## config.mk

```make
export PLATFORM = asap7
export DESIGN_NAME = instruction_fetch_unit
export DESIGN_NICKNAME = d
export VERILOG_FILES = /design/src/rtl/cpu_pkg.sv /design/src/rtl/instruction_fetch_unit.sv
export SDC_FILE = /design/constraint.sdc
export NUM_CORES = 1
export LEC_CHECK = 0
export ABC_AREA = 1
export BUFFER_PORTS_ARGS = -buffer_cell BUFx2_ASAP7_75t_R
export CAP_MARGIN = 10
export CORE_MARGIN = 2
export CORE_UTILIZATION = 52
export CORNER = BC
export DETAILED_ROUTE_END_ITERATION = 7
export PLACE_DENSITY_LB_ADDON = 0.08
export REMOVE_ABC_BUFFERS = 1
export SLEW_MARGIN = 20
export SYNTH_ARGS = -nofsm -noshare
export SYNTH_HDL_FRONTEND = slang
export SYNTH_SLANG_ARGS = --single-unit
```

## constraint.sdc

```tcl
# times in ps, capacitances in fF
create_clock -name clk -period 280 [get_ports clk]
set_input_delay 28 -clock clk [delete_from_list [all_inputs] [get_ports clk]]
set_output_delay 28 -clock clk [all_outputs]
set_load 0.5 [all_outputs]
```

## src/rtl/cpu_pkg.sv

```systemverilog
// rtl/cpu_pkg.sv - shared CPU widths, fetch FSM states and fetch defaults
package cpu_pkg;

    localparam int BUS_W         = 16;
    localparam int ADDR_W_DEF    = 16;
    localparam int CNT_W_DEF     = 16;
    localparam int MAX_RETRY_DEF = 3;
    localparam int RETRY_W       = 4;

    typedef enum logic [2:0] {
        FS_IDLE  = 3'd0,
        FS_REQ   = 3'd1,
        FS_WAIT  = 3'd2,
        FS_FULL  = 3'd3,
        FS_FAULT = 3'd4
    } fetch_state_t;

endpackage

```

## src/rtl/instruction_fetch_unit.sv

```systemverilog
// rtl/instruction_fetch_unit.sv - single-outstanding instruction fetch with stale drop, retry and fault
module instruction_fetch_unit
    import cpu_pkg::*;
#(
    parameter int ADDR_W    = ADDR_W_DEF,
    parameter int DATA_W    = BUS_W,
    parameter int MAX_RETRY = MAX_RETRY_DEF,
    parameter int CNT_W     = CNT_W_DEF
) (
    input  logic              clk,
    input  logic              reset,
    input  logic              enable,
    input  logic [ADDR_W-1:0] pc_in,
    input  logic              ir_ack,
    output logic [DATA_W-1:0] ir_out,
    output logic              ir_valid,
    output logic              mem_req,
    output logic [ADDR_W-1:0] mem_addr,
    input  logic              mem_gnt,
    input  logic              mem_rvalid,
    input  logic [DATA_W-1:0] mem_rdata,
    input  logic              mem_err,
    output logic              fetch_fault,
    output logic [CNT_W-1:0]  fetch_cnt
);

    fetch_state_t        state;
    fetch_state_t        state_next;
    logic [ADDR_W-1:0]   req_addr;
    logic [RETRY_W-1:0]  retry_cnt;
    logic                addr_match;
    logic                load_addr;
    logic                retry_inc;
    logic                load_ir;

    assign addr_match = (req_addr == pc_in);

    always_ff @(posedge clk or negedge reset) begin
        if (!reset) begin
            state <= FS_IDLE;
        end else begin
            state <= state_next;
        end
    end

    // Stale check comes before the error check so a moved PC never burns a retry.
    always_comb begin
        state_next = state;
        load_addr  = 1'b0;
        retry_inc  = 1'b0;
        load_ir    = 1'b0;
        case (state)
            FS_IDLE: begin
                if (enable) begin
                    load_addr  = 1'b1;
                    state_next = FS_REQ;
                end
            end
            FS_REQ: begin
                if (mem_gnt) begin
                    state_next = FS_WAIT;
                end
            end
            FS_WAIT: begin
                if (mem_rvalid) begin
                    if (!addr_match) begin
                        load_addr  = 1'b1;
                        state_next = FS_REQ;
                    end else if (!mem_err) begin
                        load_ir    = 1'b1;
                        state_next = FS_FULL;
                    end else if (retry_cnt == RETRY_W'(MAX_RETRY - 1)) begin
                        state_next = FS_FAULT;
                    end else begin
                        retry_inc  = 1'b1;
                        state_next = FS_REQ;
                    end
                end
            end
            FS_FULL: begin
                if (ir_ack) begin
                    state_next = FS_IDLE;
                end else if (!addr_match) begin
                    load_addr  = 1'b1;
                    state_next = FS_REQ;
                end
            end
            FS_FAULT: begin
                state_next = FS_FAULT;
            end
            default: begin
                state_next = FS_IDLE;
            end
        endcase
    end

    always_ff @(posedge clk or negedge reset) begin
        if (!reset) begin
            req_addr  <= '0;
            retry_cnt <= '0;
            ir_out    <= '0;
            fetch_cnt <= '0;
        end else begin
            if (load_addr) begin
                req_addr  <= pc_in;
                retry_cnt <= '0;
            end else if (retry_inc) begin
                retry_cnt <= retry_cnt + RETRY_W'(1);
            end
            if (load_ir) begin
                ir_out    <= mem_rdata;
                fetch_cnt <= fetch_cnt + CNT_W'(1);
            end
        end
    end

    // Handshake outputs decode straight from registers, so they are glitch-free and clear with reset.
    assign mem_req     = (state == FS_REQ);
    assign mem_addr    = req_addr;
    assign ir_valid    = (state == FS_FULL);
    assign fetch_fault = (state == FS_FAULT);

endmodule

```

==> flow_summary.json, run 1 <==
{
  "die_w_um": 14.5,
  "drtAntennaViolNets": 0,
  "crit_type": "reg2reg",
  "leakage_nw": 41.1,
  "cp_slowest_stage_delay_ps": 60,
  "synthTopCellsByArea": "DFFASRHQNx1, XOR2x2, NAND2x2",
  "setup_ws_ps": 37.2,
  "initial_core_util": 0.536,
  "min_path_type": "in2reg",
  "seqCellArea_sq_um": 20.8,
  "htree_num_levels": 2,
  "avgSynthCellArea_sq_um": 0.142,
  "synth-seq-cells": 55,
  "crit_family": "simple AND/OR/NAND/NOR gates",
  "synth_fa_ha_area_frac": 0,
  "arrival_ps": 274,
  "layout_common_cells": "BUFx2, INVx1, DFFASRHQNx1, TIEHIx1, NOR2x1",
  "placement_rows": 38,
  "routed-via-count": 3776,
  "cts-buffers-inserted": 5,
  "final-setup-viol-count": 0,
  "synth_top_area_cell": "DFFASRHQNx1",
  "crit_chain": "XNOR2x2, NOR2x1, NAND2x1, NOR2x2, NAND2x2, NOR2x2, NAND2x2, BUFx3, NAND2x2, NAND2x2",
  "dp_hpwl_um": 814,
  "port_buffers": 89,
  "vdd_ir_drop_max_v": 0.00858,
  "track_usage": 0.0621,
  "cpMostUsedCell": "NAND2x2",
  "area_growth_pct": 23.0,
  "viasPerCell": 5.79,
  "max_freq_mhz": 4120,
  "fill_cells": 598,
  "synth-simple-area-share": 0.323,
  "postCtsSetupRepairBufs": 0,
  "cts_tree": "built",
  "crit_buf_inv": 1,
  "drt_wl_total_mm": 1.05,
  "grt_max_degree": 56,
  "drc": 0,
  "routedWlPerCell_um": 1.61,
  "die_h_um": 14.5,
  "cap_violations": 0,
  "grt_pass1_wl_mm": 1.74,
  "slowest_stage": "DFFASRHQNx1",
  "finClkSkew_ps": 5.00,
  "m3_length_um": 492,
  "cts_sinks": 55,
  "wl_m4_um": 103,
  "ys_types": 27,
  "place.gp.congestion": 0.546,
  "fin_area_sq_um": 70.1,
  "path_max_fanout": 8,
  "startpoint_type": "flop",
  "synth_comb_area_leader": "simple AND/OR/NAND/NOR gates",
  "grt_overflow": 0,
  "grt_pass1_vias": 3751,
  "drive_gt1_frac": 0.396,
  "final-hold-violation-count": 0,
  "drt_iter0_drc": 64,
  "finalMaxSlewViolations": 0,
  "dp_cells": 612,
  "tightest_slew_ps": 197,
  "clk_latency_ps": 45,
  "clock-root-buffer": "BUFx2",
  "relSlewSlack": 0.384,
  "synth_warnings": 1,
  "total_power_mw": 1.09,
  "layout_min_cycle_time_ps": 243,
  "fin_util": 0.659,
  "place_ws_ps": 43.3,
  "synthXorXnorAreaFrac": 0.132,
  "die_area_sq_um": 209,
  "coreArea_sq_um": 106,
  "ctsResizeCount": 0,
  "status": "finished, final reports clean",
  "fin_nets": 614,
  "placed_cell_area_sq_um": 67.0,
  "endpoint_kind": "flop",
  "power_density_nw_per_um2": 15500,
  "highest_layer": "M5",
  "crit_required_ps": 311,
  "ios": 90,
  "rsz0062_at_grt": "false",
  "drt_pre_antenna_iters": 3,
  "drt-m2-wl_um": 407,
  "synth_area_sq_um": 57.0,
  "diodes": 0,
  "yosysSeqAreaShare": 0.366,
  "final_common_cell": "BUFx2",
  "clkTransAtPathRegs_ps": 38,
  "synth_cells": 400,
  "synth-compound-area-share": 0.0962,
  "fin_crit_sh": 0.867,
  "synth.top_cell.area_share": 0.366,
  "instances_no_fill": 652,
  "multi_input_area_sq_um": 31.4,
  "cts_buffer_depth": 2
}
metrics by stage:
step / hold WS (ps) / setup TNS, ps
after floorplan: 11.1 / -459
after global placement: 41.0 / 0
after detailed placement: 41.6 / 0
after CTS: 2.00 / 0
after global routing: 1.34 / 0
final: 3.19 / 0
repair_timing:
action	4_1_cts	5_1_grt
hold buffers	32	0
endpoints found under the hold margin	32	0
setup endpoints to repair	0	0
flip-flops by register name, indices dropped and copies added, names as in the netlist:
register	flops
fetch_cnt	16
state	3
ir_out	16
retry_cnt	4
mem_addr	16
cell families after synthesis:
logic type,count (synthesis)
and+or+nand+nor,169
buffers and inverters,80
DFF,55
AOI/OAI and AO/OA,48
xor gates and xnor gates,47
other,1
routing by layer:
| metal | vias to the layer above | global-route usage |
|---|---|---|
| M7 | - | 0 |
| M6 | 0 | 0 |
| M5 | 0 | 0.0193 |
| M4 | 51 | 0.0303 |
| M3 | 177 | 0.124 |
| M2 | 2051 | 0.130 |
| M1 | 1497 | - |
synth_stat cells:
master       number
INVx1            64
DFFASRHQNx1      55
NOR2x1           49
NAND2x1          48
NAND2x2          34
XOR2x2           31
AOI21x1          22
OAI21x1          21
XNOR2x2          16
NAND3x1          15
AND3x1            9
BUFx3             4
AND2x2            3
AO21x1            3
BUFx2             3
BUFx6f            3
NOR2x2            3
NOR3x1            3
AND4x1            2
BUFx12f           2
INVx2             2
OA21x2            2
OR4x1             2
AND3x4            1
BUFx4f            1
INVx3             1
TIEHIx1           1
final cells by class:
type | instances | share of cell area
tap | 76 | 0.0316
tie | 55 | 0.0343
inverter | 67 | 0.0426
timing repair buffer | 127 | 0.135
clock inverter | 1 | 0.00146
clock buffer | 7 | 0.00874
sequential | 55 | 0.297
multi-input combinational | 264 | 0.449
final timing paths:
path                            slack [ps]  cells after the start         start      endpoint
worst max-delay path                    37                     10   mem_addr[9]     ir_out[0]
worst min-delay path                     3                      4       mem_gnt      state[1]
worst max register to register          37                     10   mem_addr[9]     ir_out[0]
worst min register to register          42                      1  fetch_cnt[5]  fetch_cnt[5]
max in group asynchronous              221                      1         reset     ir_out[1]
min in group asynchronous               13                      1         reset  retry_cnt[0]
worst reg2reg max path, stage delays in order (launching register included):
cell         delay, ps
DFFASRHQNx1         60
XNOR2x2             26
NOR2x1               9
NAND2x1             13
NOR2x2              14
NAND2x2             18
NOR2x2              13
NAND2x2             22
BUFx3               32
NAND2x2             12
NAND2x2              9
power by group:
part           switching (mW)  internal (mW)
logic                   0.272          0.286
registers              0.0777          0.302
clock network          0.0986         0.0488
(Power assumes the default switching activity.)
==> run 2, diff against run 1 <==
--- a/config.mk
+++ b/config.mk
@@ -11,6 +11,7 @@
 export CORE_MARGIN = 2
 export CORE_UTILIZATION = 52
 export CORNER = BC
+export CTS_BUF_LIST = BUFx16f_ASAP7_75t_R
 export DETAILED_ROUTE_END_ITERATION = 7
 export PLACE_DENSITY_LB_ADDON = 0.08
 export REMOVE_ABC_BUFFERS = 1
==> flow_summary.json, run 2 (synthesis gave the netlist of run 1 again) <==
{
  "setup_ws_ps": 41.7,
  "grt_max_degree": 56,
  "endpoint_kind": "flop",
  "layout_common_cells": "BUFx2, INVx1, DFFASRHQNx1, TIEHIx1, NOR2x1",
  "place_ws_ps": 43.3,
  "drive_gt1_frac": 0.358,
  "ff2ff_setup_slack_ps": 42,
  "drc": 0,
  "clk_latency_ps": 34,
  "hold_depth": 3,
  "clock-root-buffer": "BUFx16f",
  "status": "finished, final reports clean",
  "fin_tns_setup_ps": 0,
  "path_max_fanout": 8,
  "coreArea_sq_um": 106,
  "fin_util": 0.647,
  "arrival_ps": 258,
  "cts_buffer_depth": 2,
  "fin_area_sq_um": 68.8,
  "fin_nets": 582,
  "cap_violations": 0,
  "ios": 90,
  "track_usage": 0.0608,
  "cts_sinks": 55,
  "viasPerCell": 5.80,
  "fin_crit_sh": 0.851,
  "initial_core_util": 0.536,
  "drt_wl_total_mm": 1.02,
  "routedWlPerCell_um": 1.65,
  "hold_start": "mem_rdata[9]",
  "finalMaxSlewViolations": 0,
  "rr_endpoint": "ir_out[3]",
  "drt_iter0_drc": 36,
  "drt_pre_antenna_iters": 4,
  "startpoint_type": "flop",
  "relSlewSlack": 0.384,
  "hold_end": "ir_out[9]",
  "finClkSkew_ps": 2.95,
  "cts_hold_buf": 0,
  "clkTransAtPathRegs_ps": 12,
  "die_h_um": 14.5,
  "power_density_nw_per_um2": 17700,
  "drtAntennaViolNets": 0,
  "r2r_cells": 10,
  "postCtsSetupRepairBufs": 0,
  "final-hold-violation-count": 0,
  "wl_m4_um": 107,
  "port_buffers": 89,
  "grt_pass1_vias": 3562,
  "grt_pass1_wl_mm": 1.69,
  "crit_required_ps": 299,
  "final-setup-viol-count": 0,
  "r2r_start": "mem_addr[9]",
  "min_path_type": "in2reg",
  "htree_num_levels": 2,
  "placement_rows": 38,
  "max_freq_mhz": 4200,
  "cts_tree": "built",
  "vdd_ir_drop_max_v": 0.00873,
  "cts-buffers-inserted": 5,
  "grt_overflow": 0,
  "ctsResizeCount": 0,
  "die_area_sq_um": 209,
  "drt-m2-wl_um": 390,
  "place.gp.congestion": 0.546,
  "m3_length_um": 471,
  "final_common_cell": "BUFx2",
  "critPathLaunch": "mem_addr[9]",
  "die_w_um": 14.5,
  "area_growth_pct": 20.8,
  "leakage_nw": 41.0,
  "crit_type": "reg2reg",
  "tightest_slew_ps": 197,
  "placed_cell_area_sq_um": 67.0,
  "diodes": 0,
  "dp_hpwl_um": 814,
  "rsz0062_at_grt": "false",
  "layout_min_cycle_time_ps": 238,
  "routed-via-count": 3594
}
## run 2: cell type report
type	count	area, sq um
timing repair buffer	95	7.13
multi-input combinational	264	31.4
tie	55	2.41
clock inverter	3	0.204
tap	76	2.22
sequential	55	20.8
fill	613	37.5
inverter	67	2.99
clock buffer	5	1.60
## run 2: worst max-delay path, stage by stage, from the launching register on
cell	delay, ps
DFFASRHQNx1	54
XNOR2x2	26
NOR2x1	9
NAND2x1	13
NOR2x2	14
NAND2x2	17
NOR2x2	13
NAND2x2	22
BUFx3	31
NAND2x2	10
NAND2x2	9
## run 2: stage by stage
step                      total power, mW  hold WS, ps  std cells
after floorplan                     0.829         11.1        441
after global placement              0.934         41.0        612
after detailed placement            0.940         41.6        612
after CTS                            1.22         7.09        620
after global routing                 1.26         7.38        620
final                                1.22         7.85        620
## run 2: worst max path at each step
stage                   endpoint  slack [ps]  depth (start not counted)
global route           ir_out[3]          33                         10
CTS                    ir_out[3]          40                         10
finish                 ir_out[3]          42                         10
global placement       ir_out[5]          45                         10
detailed placement     ir_out[3]          43                         10
floorplan           fetch_cnt[8]         -21                          9
## run 2: power breakdown
group          leakage [nW]  switching, mW  total, mW  internal (mW)
logic                  33.0          0.269      0.548          0.279
clock network          1.76          0.117      0.285          0.168
registers              6.25         0.0778      0.383          0.305
## run 2: metal layers
layer / vias to the layer above / part of all wire / GRT usage
M3: 158 / 0.46 / 0.118
M7: - / 0 / 0
M1: 1433 / - / -
M5: 0 / 0.053 / 0.0218
M2: 1947 / 0.38 / 0.123
M4: 56 / 0.10 / 0.0357
M6: 0 / 0 / 0
==> run 3, diff against run 2 <==
--- a/config.mk
+++ b/config.mk
@@ -9,7 +9,7 @@
 export BUFFER_PORTS_ARGS = -buffer_cell BUFx2_ASAP7_75t_R
 export CAP_MARGIN = 10
 export CORE_MARGIN = 2
-export CORE_UTILIZATION = 52
+export CORE_UTILIZATION = 55
 export CORNER = BC
 export CTS_BUF_LIST = BUFx16f_ASAP7_75t_R
 export DETAILED_ROUTE_END_ITERATION = 7
==> flow_summary.json, run 3 (synthesis gave the netlist of run 1 again) <==
{
  "max_freq_mhz": 4080,
  "finalMaxSlewViolations": 0,
  "grt_overflow": 0,
  "fin_tns_setup_ps": 0,
  "power_density_nw_per_um2": 17800,
  "area_growth_pct": 21.1,
  "drt_pre_antenna_iters": 4,
  "vdd_ir_drop_max_v": 0.00913,
  "place.gp.congestion": 0.547,
  "hold_ws_ps": 7.57,
  "clk_latency_ps": 34,
  "power_frac_comb": 0.448,
  "placement_rows": 37,
  "final-hold-violation-count": 0,
  "rsz0062_at_grt": "false",
  "drt_iter0_drc": 41,
  "grt_pass1_wl_mm": 1.72,
  "final_common_cell": "BUFx2",
  "initial_core_util": 0.565,
  "track_usage": 0.0653,
  "port_buffers": 89,
  "cts_tree": "built",
  "hold_start": "mem_rdata[10]",
  "die_area_sq_um": 201,
  "min_path_type": "in2reg",
  "drtAntennaViolNets": 0,
  "dp_hpwl_um": 828,
  "postCtsSetupRepairBufs": 0,
  "layout_min_cycle_time_ps": 245,
  "status": "finished, final reports clean",
  "drc": 0,
  "dp_cells": 609,
  "cts_sinks": 55,
  "fin_crit_sh": 0.875,
  "p_int_uw": 755,
  "crit_type": "reg2reg",
  "routedWlPerCell_um": 1.68,
  "die_w_um": 14.2,
  "clkTransAtPathRegs_ps": 12,
  "rr_endpoint": "ir_out[13]",
  "routed-via-count": 3566,
  "final-setup-viol-count": 0,
  "p_clk_frac": 0.239,
  "instances_no_fill": 617,
  "ios": 90,
  "grt_pass1_vias": 3504,
  "cts_hold_buf": 0,
  "hold_end": "ir_out[10]",
  "cap_violations": 0,
  "startpoint_type": "flop",
  "switchingPower_uw": 471,
  "r2r_start": "mem_addr[8]",
  "crit_required_ps": 300,
  "endpoint_kind": "flop",
  "hold_depth": 3,
  "arrival_ps": 265,
  "layout_common_cells": "BUFx2, INVx1, DFFASRHQNx1, TIEHIx1, NOR2x1",
  "diodes": 0,
  "cts-buffers-inserted": 5,
  "viasPerCell": 5.78,
  "total_power_mw": 1.23,
  "die_h_um": 14.2,
  "fin_nets": 581,
  "grt_max_degree": 56,
  "swShare": 0.384,
  "htree_num_levels": 2,
  "seqPwrFrac": 0.313,
  "ff2ff_setup_slack_ps": 35,
  "drive_gt1_frac": 0.359,
  "relSlewSlack": 0.420,
  "tightest_slew_ps": 186,
  "ctsResizeCount": 0,
  "finClkSkew_ps": 2.93,
  "r2r_cells": 10,
  "cts_buffer_depth": 2,
  "clock-root-buffer": "BUFx16f",
  "path_max_fanout": 16,
  "leakage_nw": 40.9,
  "coreArea_sq_um": 101,
  "drt_wl_total_mm": 1.04
}
## run 3: cell types whose count changed in the layout (fill, tap and decap cells not counted)
cell,before,now
BUFx3,4,3
INVx5,1,0
INVx3,1,3
INVx2,3,2
INVx1,65,64
CKINVDCx6p67,0,1
## run 3: layout make-up
type                    instances  area (sq um)
fillers                       592          31.9
multi-input cells             264          31.4
flip-flops and latches         55          20.8
repair buffers                 94          7.04
inverters                      67          2.99
tie cells                      55          2.41
well taps                      74          2.16
clock buffers                   5          1.60
clock inverters                 3         0.496
## run 3: worst max-delay path by stage
stage                  from            to  slack (ps)  depth (start not counted)
2_1_floorplan   mem_addr[0]  fetch_cnt[8]         -21                          9
3_3_place_gp    mem_addr[6]    ir_out[10]          41                         10
3_5_place_dp    mem_addr[3]    ir_out[15]          39                         10
4_1_cts         mem_addr[3]    ir_out[15]          36                         10
5_1_grt        mem_addr[10]    ir_out[13]          23                         10
6_report        mem_addr[8]    ir_out[13]          35                         10
## run 3: through the flow
step	cell area (sq um)	setup slack [ps]	utilization
2_1_floorplan	57.7	-21.4	-
3_3_place_gp	66.9	40.7	0.663
3_5_place_dp	66.9	39.3	0.663
4_1_cts	69.0	35.6	0.684
5_1_grt	69.0	23.1	0.684
6_report	69.0	34.9	0.684
## run 3: metal layers
layer	up-vias	GRT usage	routed length, um
M1	1431	-	-
M3	166	0.129	498
M5	0	0.0184	39
M2	1919	0.137	387
M6	0	0	0
M7	-	0	0
M4	50	0.0351	111
## run 3: power groups by stage
stage                     Combinational [mW]  Clock [mW]  Sequential [mW]
after detailed placement               0.553           0            0.389
after global routing                   0.580       0.305            0.390
final                                  0.549       0.293            0.384
after global placement                 0.547           0            0.387
after floorplan                        0.449           0            0.380
after CTS                              0.554       0.297            0.385
## run 3: worst max-delay path, stage by stage (launching register included)
cell and delay, ps:
DFFASRHQNx1 55, XNOR2x2 26, NOR2x1 8, NAND2x1 13, NOR2x2 14, NAND2x2 17
NOR2x2 13, NAND2x2 21, BUFx6f 30, NAND2x2 11, NAND2x2 10
